$ cat src/rtl/nibble_serial_adder_ctrl.sv
// Nibble-serial adder sequencer: drives one shared 4-bit slice LSN first, chaining carry.
// Optional subtract mode enabled by defining SUB_EN (adds in_sub port).
module nibble_serial_adder_ctrl #(
    parameter int unsigned NIBBLES = 4
) (
    input  logic                   clk,
    input  logic                   rst,
    input  logic                   in_valid,
    output logic                   in_ready,
    input  logic [4*NIBBLES-1:0]   in_a,
    input  logic [4*NIBBLES-1:0]   in_b,
    input  logic                   in_cin,
`ifdef SUB_EN
    input  logic                   in_sub,
`endif
    output logic [3:0]             add_a,
    output logic [3:0]             add_b,
    output logic                   add_cin,
    input  logic [3:0]             add_sum,
    input  logic                   add_cout,
    output logic                   out_valid,
    input  logic                   out_ready,
    output logic [4*NIBBLES-1:0]   out_sum,
    output logic                   out_cout,
    output logic                   busy
);

    localparam int unsigned    W    = 4 * NIBBLES;
    localparam int unsigned    NW   = (NIBBLES > 1) ? $clog2(NIBBLES) : 1;
    localparam logic [NW-1:0]  LAST = NW'(NIBBLES - 1);

    typedef enum logic [1:0] {IDLE, RUN, DONE} state_e;

    state_e          state_q;
    logic [W-1:0]    a_q, b_q, sum_q;
    logic [NW-1:0]   nib_q, nib_d;
    logic            carry_q, cout_q, cin_d;
    logic [3:0]      a_nib, b_nib;
    logic            run;

`ifdef SUB_EN
    logic            sub_q;
    // Subtraction is A + ~B + 1, so the first carry is forced high.
    assign cin_d = in_sub | in_cin;
`else
    assign cin_d = in_cin;
`endif

    assign nib_d = nib_q + NW'(1);
    assign run   = (state_q == RUN);
    assign a_nib = a_q[4*nib_q +: 4];
    assign b_nib = b_q[4*nib_q +: 4];

    always_ff @(posedge clk) begin
        if (rst) begin
            state_q <= IDLE;
            nib_q   <= '0;
            carry_q <= 1'b0;
            sum_q   <= '0;
            cout_q  <= 1'b0;
        end else begin
            unique case (state_q)
                IDLE: begin
                    if (in_valid) begin
                        a_q     <= in_a;
                        b_q     <= in_b;
                        carry_q <= cin_d;
                        nib_q   <= '0;
                        state_q <= RUN;
`ifdef SUB_EN
                        sub_q   <= in_sub;
`endif
                    end
                end
                RUN: begin
                    sum_q[4*nib_q +: 4] <= add_sum;
                    carry_q             <= add_cout;
                    if (nib_q == LAST) begin
                        cout_q  <= add_cout;
                        nib_q   <= '0;
                        state_q <= DONE;
                    end else begin
                        nib_q <= nib_d;
                    end
                end
                DONE: begin
                    if (out_ready) state_q <= IDLE;
                end
                default: state_q <= IDLE;
            endcase
        end
    end

    assign in_ready  = (state_q == IDLE) && !rst;
    assign out_valid = (state_q == DONE);
    assign busy      = (state_q != IDLE);
    assign out_sum   = sum_q;
    assign out_cout  = cout_q;

    assign add_a   = run ? a_nib : '0;
    assign add_cin = run & carry_q;
`ifdef SUB_EN
    assign add_b   = run ? (b_nib ^ {4{sub_q}}) : '0;
`else
    assign add_b   = run ? b_nib : '0;
`endif

endmodule

$ cat config.mk
export PLATFORM = asap7
export DESIGN_NAME = nibble_serial_adder_ctrl
export DESIGN_NICKNAME = d
export VERILOG_FILES = /design/src/rtl/nibble_serial_adder_ctrl.sv
export SDC_FILE = /design/constraint.sdc
export NUM_CORES = 1
export LEC_CHECK = 0
export BUFFER_PORTS_ARGS = -buffer_cell BUFx2_ASAP7_75t_R
export CAP_MARGIN = 20
export CELL_PAD_IN_SITES_DETAIL_PLACEMENT = 0
export CELL_PAD_IN_SITES_GLOBAL_PLACEMENT = 1
export CORE_MARGIN = 3
export CORE_UTILIZATION = 45
export CORNER = TC
export DETAILED_ROUTE_END_ITERATION = 8
export PLACE_DENSITY = 0.86
export SLEW_MARGIN = 20
export SYNTH_ARGS = -nofsm -noshare
export SYNTH_HDL_FRONTEND = slang
export SYNTH_SLANG_ARGS = --single-unit
$ cat constraint.sdc
# times in ps, capacitances in fF
create_clock -name clk -period 500 [get_ports clk]
set_input_delay 50 -clock clk [delete_from_list [all_inputs] [get_ports clk]]
set_output_delay 50 -clock clk [all_outputs]
set_load 0.5 [all_outputs]
## Word level (Yosys, flattened, before mapping)

Index checks and enable logic that the tools add are counted.

| word-level totals | value |
|---|---|
| register bits | 54 |
| bits in latches | 0 |
| bits in writable memories | 0 |
| bits in read-only memories | 0 |
| input bits | 42 |
| logic and storage cells | 42 |
| memories kept | 0 |

| cells by class | value |
|---|---|
| $add $sub $neg | 2 |
| $mul | 0 |
| div/mod/pow operators | 0 |
| order comparisons | 0 |
| equal/unequal tests | 6 |
| shifts and indexed selects | 4 |
| muxes and demuxes | 12 |
| bitwise logic cells | 2 |
| reduce and logical (&&, ||, !) cells | 9 |

Operator list:

| kind | number |
|---|---|
| negation 4 -> 34 bit | 1 |
| variable shift 4 x 34 -> 16 bit (first input constant) | 1 |
| variable part select 4 x 34 -> 16 bit | 1 |
| variable part select 16 x 5 -> 4 bit | 2 |
| bitwise mux 16 bit | 1 |
| two-way mux 2 bit | 5 |
| two-way mux 4 bit | 2 |
| case mux 2 bit (3 select lines) | 1 |
| AND reduction 3 bit | 2 |
| equality test 2 bit (second input constant) | 2 |
| != test 2 x 1 -> 1 bit (second input constant) | 2 |
| case mux 2 bit (2 select lines) | 1 |
| AND reduction 2 bit | 2 |
| nonzero test 2 bit | 2 |
| adder 2 x 1 -> 2 bit (second input constant) | 1 |
| equality test 2 x 1 -> 1 bit (second input constant) | 1 |
| logical NOT 2 bit | 1 |
| != test 2 bit (second input constant) | 1 |
| case mux 1 bit (2 select lines) | 1 |
| AND 1 bit | 1 |
| logical AND 1 bit | 1 |
| logical NOT 1 bit | 1 |
| two-way mux 1 bit | 1 |
| inverter 1 bit | 1 |

## Longest topological paths before layout

Gate-level depths: netlist of run 1.

| depth | value |
|---|---|
| depth after elaboration | 3 |
| mapped depth | 6 |
| mapped depth without buffers | 4 |

## Least setup slack after synthesis of run 1

OpenSTA, ideal clock, no wires.

| timing | value |
|---|---|
| path kind | register to output |
| start | register nib_q[1] |
| end | output port add_b[0] |
| data arrival time | 186.4 ps |
| required time | 450.0 ps |
| slack | 263.6 ps |
| cell stages (with the launch flop) | 6 |
| path buffers | 2 |
| cell sequence | DFFHQNx1 BUFx3 BUFx3 NAND2x1 OA211x2 OA21x2 |

| on the way | value |
|---|---|
| cells in the longest elaborated chain, start to end | 2 |

RTL lines:

| item | line | text |
|---|---|---|
| start, declared | 36 | `logic [NW-1:0] nib_q, nib_d;` |
| start signal, assigned | 83 | `nib_q <= nib_d;` |
| variable part select 16 x 5 -> 4 bit | 52 | `assign b_nib = b_q[4*nib_q +: 4];` |
| two-way mux 4 bit | 105 | `assign add_b = run ? b_nib : '0;` |
| end, declared | 17 | `output logic [3:0] add_b,` |

Every way passes these cells.

## Final worst setup path of run 1

| timing | value |
|---|---|
| start | register nib_q[1] |
| end | output port add_a[3] |

| on the way | value |
|---|---|
| cells in the longest elaborated chain, start to end | 2 |

RTL lines:

| item | line | text |
|---|---|---|
| variable part select 16 x 5 -> 4 bit | 51 | `assign a_nib = a_q[4*nib_q +: 4];` |
| two-way mux 4 bit | 100 | `assign add_a = run ? a_nib : '0;` |
| end, declared | 16 | `output logic [3:0] add_a,` |

Every way passes these cells.

==> reports/qor.csv, run 1 <==
metric;value;unit
status;complete, no violations;
Hold-fix buffers, CTS;0;
fmax;2500;MHz
final setup TNS;0;ps
Power per Cell Area;7260;nW/µm²
most frequent cells in the layout;BUFx2 (75), DFFHQNx1 (54), INVx1 (37), NOR2x1 (33), AO21x2 (28);
num rows;32;
worst endpoint required time;450;ps
overall die area;225;µm²
GP Congestion;0.531;
Residual DRC;0;
htree depth;2;
Sink Count;54;
dpl ws;173;ps
startpoint types;flop;
share of cells above drive strength 1;42.7;%
post-synthesis cell type count;24;
Hold Path Sink;a_q[1];
Cells after Synth;281;
Final Cycle Share;79.9;%
max-cap check violation count;0;
Hold Crit Depth;2;
Buffers on Ports;70;
io pins;71;
Min Hold Slack;3.33;ps
fill count;449;
total iterations of the first detailed-routing run;4;
Post-CTS Setup Inserts;0;
total grt overflow;0;
DR vias;2439;
WP data arrival;350;ps
die extent in y;15.0;µm
chip width;15.0;µm
Top FF cell, synth;DFFHQNx1;
Final Hold Fails;0;
RSZ-0062 raised after global routing;false;
min cycle time layout;400;ps
Max Clock Skew;6.67;ps
RR Endpoint;out_cout;
CP Capture Type;output port;
min-delay src;in_a[1];
FF-to-FF Start;nib_q[1];
largest net degree at the start of global routing;24;
r2r setup slk;180;ps
final slew viol count;0;
cts bufs inserted;5;
first-iteration detailed-routing DRC count;77;
Nets;385;
Vias/cell;5.98;
Rel. slew slack;47.0;%
placed insts;400;
Finish-stage setup viols;0;
first-pass GRT wire length;1200;µm
post-CTS sizing;0;
Hold WC Path Type;in2reg;
GRT Util Overall;4.12;%
post-synthesis sequential area ratio;43.2;%
Lkg Pwr;36.7;nW
Final Non-Filler Cells;408;
vias in the first global route;2345;
final worst slack;100;ps
path depth of the worst reg2reg path;4;
number of diodes;0;
peak supply drop;1870;µV
Synth-to-Final Area Change;16.8;%
Worst-path clk slew;51;ps
CTS tree;built;
synth warn;1;
Async S/R FF share, synth;0;%
CTS Root Cell;BUFx2;
crit path launch;nib_q[1];
CP Max Fanout;22;
Skew-Pair Late Insertion Delay;59;ps
Setup CP Type;reg2out;
synthesized area per cell;0.130;µm²
worst-margin pin slew;170;ps
antenna viol nets, final;0;
most common cell after layout, fill and taps aside;BUFx2;
DP HPWL;626;µm
wire per inst;1.91;µm
Routed WL;781;µm
CORE AREA;77.4;µm²
CTS max path bufs;2;
final core utilization;55.0;%
post-synth net total;323;
Post-Syn Area;36.5;µm²
flops & latches, synth;54;
starting density of the core;47.1;%
[cell families (layout without fill, tap and decap cells)]
| family | Yosys count | in the layout | share of synthesized area [%] |
|---|---|---|---|
| and+or+nand+nor | 87 | 87 | 21.5 |
| AOI/OAI and AO/OA | 83 | 83 | 24.5 |
| buffers and inverters | 57 | 120 | 10.9 |
| DFF | 54 | 54 | 43.2 |
[power by group]
| group | switching (W) | internal [W] |
|---|---|---|
| registers | 0.0000134 | 0.000150 |
| clock network | 0.0000409 | 0.0000420 |
| logic | 0.0000250 | 0.0000382 |
[how the worst max path moves through the flow]
stage / end / slack [ps] / depth (start not counted)
floorplan: add_b[0] / 264 / 5
global placement: add_a[0] / 174 / 5
detailed placement: a_q[7] / 173 / 5
CTS: add_a[0] / 100 / 5
global route: add_a[3] / 80 / 5
finish: add_a[3] / 100 / 5
[area by class of cell]
class	instances	area (µm²)	area share, %
sequential	54	15.7	37.0
timing repair buffer	73	5.37	12.6
clock buffer	8	1.12	2.64
multi-input combinational	170	16.8	39.3
inverter	39	1.75	4.11
tap	64	1.87	4.38
[synth_stat cells, drive strengths merged (2+ instances only)]
cell	n	share of area, %
OR3	18	4.3
OR4	4	1.2
AND3	2	0.48
NOR2	34	8.3
OAI21	17	5.4
OA211	19	6.1
INV	39	4.8
OA21	12	3.4
AND4	5	1.4
BUF	18	6.1
AO21	34	9.3
NAND2	22	5.3
AND2	2	0.48
DFFHQN	54	43
[per-stage QoR]
stage | area [µm²] | total power [W]
floorplan | 36.5 | 0.000222
global placement | 41.5 | 0.000232
detailed placement | 41.5 | 0.000233
CTS | 42.6 | 0.000311
global route | 42.6 | 0.000319
finish | 42.6 | 0.000309
[registers in the layout, summed over array words and instances (netlist names)]
register,count
b_q,16
out_cout,1
carry_q,1
state_q,2
a_q,16
nib_q,2
out_sum,16
[critical path: stages (launching register included)]
cell and delay (ps):
DFFHQNx1 132, BUFx3 61, NAND2x1 13, OA211x2 36, OA21x2 24, BUFx2 19
[metal layers]
| layer | wire (µm) | GRT usage (%) | vias up |
|---|---|---|---|
| M7 | 0 | 0 | - |
| M6 | 0 | 0 | 0 |
| M5 | 64 | 2.21 | 0 |
| M4 | 125 | 3.67 | 47 |
| M3 | 296 | 6.50 | 131 |
| M2 | 295 | 8.23 | 1212 |
| M1 | - | - | 1049 |
Note: power is estimated with default switching activity, not from simulation.
==> inputs of run 2 (changes only) <==
Settings changed: ABC_AREA set to 1, CORE_UTILIZATION 45 to 40, PLACE_DENSITY 0.86 to 0.78.
Clock period 500 ps to 330 ps, I/O delays scaled along.
==> reports/qor.csv, run 2 <==
metric;value;unit
chip width;17.2;µm
Worst-path clk slew;29;ps
flops & latches, synth;54;
Finish-stage setup viols;0;
post-synthesis cell type count;21;
starting density of the core;41.6;%
CTS max path bufs;2;
CP cell instances;NAND2x1, BUFx3, NOR2x1, NOR2x1, AOI21x1, BUFx2;
most common cell after layout, fill and taps aside;BUFx2;
main area contributors after synthesis;DFFHQNx1 (31%), OAI21x1 (14%), NAND3x1 (12%);
final slew viol count;0;
Cells after Synth;374;
cts bufs inserted;5;
CTS tree;built;
Async S/R FF share, synth;0;%
placed insts;513;
first-pass GRT wire length;1640;µm
Power per Cell Area;9450;nW/µm²
Sink Count;54;
Hold WC Path Type;in2reg;
overall die area;295;µm²
Rel. slew slack;38.3;%
Routed WL;1050;µm
total iterations of the first detailed-routing run;2;
CP Capture Type;output port;
Synth top cells by count;OAI21x1 (59), INVx1 (57), DFFHQNx1 (54);
vias in the first global route;3228;
Final Cycle Share;96.1;%
Final Non-Filler Cells;560;
WP data arrival;284;ps
Vias/cell;5.84;
most frequent cells in the layout;BUFx2 (107), OAI21x1 (59), INVx1 (56), DFFHQNx1 (53), NOR2x1 (51);
post-synth net total;416;
CTS Root Cell;BUFx4;
Min Hold Slack;5.68;ps
antenna viol nets, final;0;
top-area cell type share of the netlist area;31.5;%
Nets;521;
number of diodes;0;
CP Max Fanout;8;
first-iteration detailed-routing DRC count;28;
worst stage delay on the critical path;86;ps
Top FF cell, synth;DFFHQNx1;
Max Clock Skew;3.31;ps
GRT Util Overall;4.33;%
post-synth top area cell;DFFHQNx1;
share of cells above drive strength 1;35.0;%
RSZ-0062 raised after global routing;false;
final worst slack;13.0;ps
Final Hold Fails;0;
Slowest cell on crit path;DFFHQNx1;
synth warn;1;
synthesized area per cell;0.134;µm²
max-cap check violation count;0;
Setup CP Type;reg2out;
worst-margin pin slew;197;ps
CORE AREA;120;µm²
io pins;71;
total grt overflow;0;
num rows;40;
dpl ws;51.9;ps
Buffers on Ports;70;
fmax;3150;MHz
GP Congestion;0.508;
DR vias;3269;
post-synthesis sequential area ratio;31.5;%
Post-Syn Area;50.0;µm²
most frequent cell after synthesis;OAI21x1;
wire per inst;1.87;µm
Residual DRC;0;
Synth-to-Final Area Change;19.8;%
min cycle time layout;317;ps
Lkg Pwr;47.0;nW
final setup TNS;0;ps
most frequent CP cell;NOR2x1;
DP HPWL;823;µm
largest net degree at the start of global routing;33;
startpoint types;flop;
worst endpoint required time;297;ps
peak supply drop;3770;µV
Skew-Pair Late Insertion Delay;59;ps
htree depth;2;
die extent in y;17.2;µm
status;complete, no violations;
## run 2: cell types whose count changed after synthesis, moves of 19 or more
| cell | before | now |
|---|---|---|
| OAI21x1 | 17 | 59 |
| NAND3x1 | 0 | 36 |
| AO21x2 | 28 | 0 |
| AOI21x1 | 1 | 27 |
| INVx1 | 37 | 57 |
| OA211x2 | 19 | 0 |
## run 2: final timing paths
kind               from     endpoint  slack [ps]  cells after the start
min reg2reg  out_sum[5]   out_sum[5]          62                      3
min              in_cin      carry_q           6                      5
max reg2reg  state_q[0]  out_sum[11]          55                      5
max            nib_q[1]     add_a[3]          13                      6
## run 2: layout make-up
class / instances / area (µm²)
Fill cell: 618 / 60.2
Inverter: 61 / 2.77
Clock buffer: 8 / 1.27
Sequential cell: 54 / 15.8
Multi-Input combinational cell: 233 / 28.3
Tap cell: 80 / 2.33
Timing Repair Buffer: 124 / 9.46
## run 2: layer usage
metal	vias up	routed length (µm)	global-route usage (%)
M2	1720	394	8.61
M4	54	110	2.49
M3	126	473	8.23
M1	1369	-	-
M5	0	67	1.88
M7	-	0	0
M6	0	0	0
## run 2: cells by family after synthesis
logic type             synth area share, %
and+or+nand+nor                       36.2
buffers and inverters                 12.0
DFF                                   31.5
AOI/OAI and AO/OA                     20.3
## run 2: metrics by stage
stage	util, %	power, W	cell area (µm²)
global placement	46.3	0.000427	55.6
detailed placement	46.3	0.000428	55.6
floorplan	-	0.000402	50.0
finish	49.9	0.000566	59.9
global route	49.9	0.000586	59.9
CTS	49.6	0.000570	59.6
## run 2: repair_timing
| item | CTS | global route |
|---|---|---|
| gates resized for setup | 2 | 0 |
| hold buffers | 36 | 1 |
| endpoints found under the setup margin | 8 | 4 |
| setup buffers | 0 | 2 |
| endpoints found under the hold margin | 37 | 1 |
| pin swaps | 0 | 0 |
## run 2: critical path: cells and delay by family, from the launching register on
family,cells,cell delay [ps]
compound gates,1,10
simple gates,3,67
flops,1,86
buf+inv,2,59
## run 2: where the power goes
part | switching, W | leakage [nW] | internal, W
sequential | 0.0000197 | 12.3 | 0.000233
combinational | 0.000106 | 33.0 | 0.0000678
clock | 0.0000636 | 1.76 | 0.0000759
total | 0.000189 | 47.0 | 0.000377
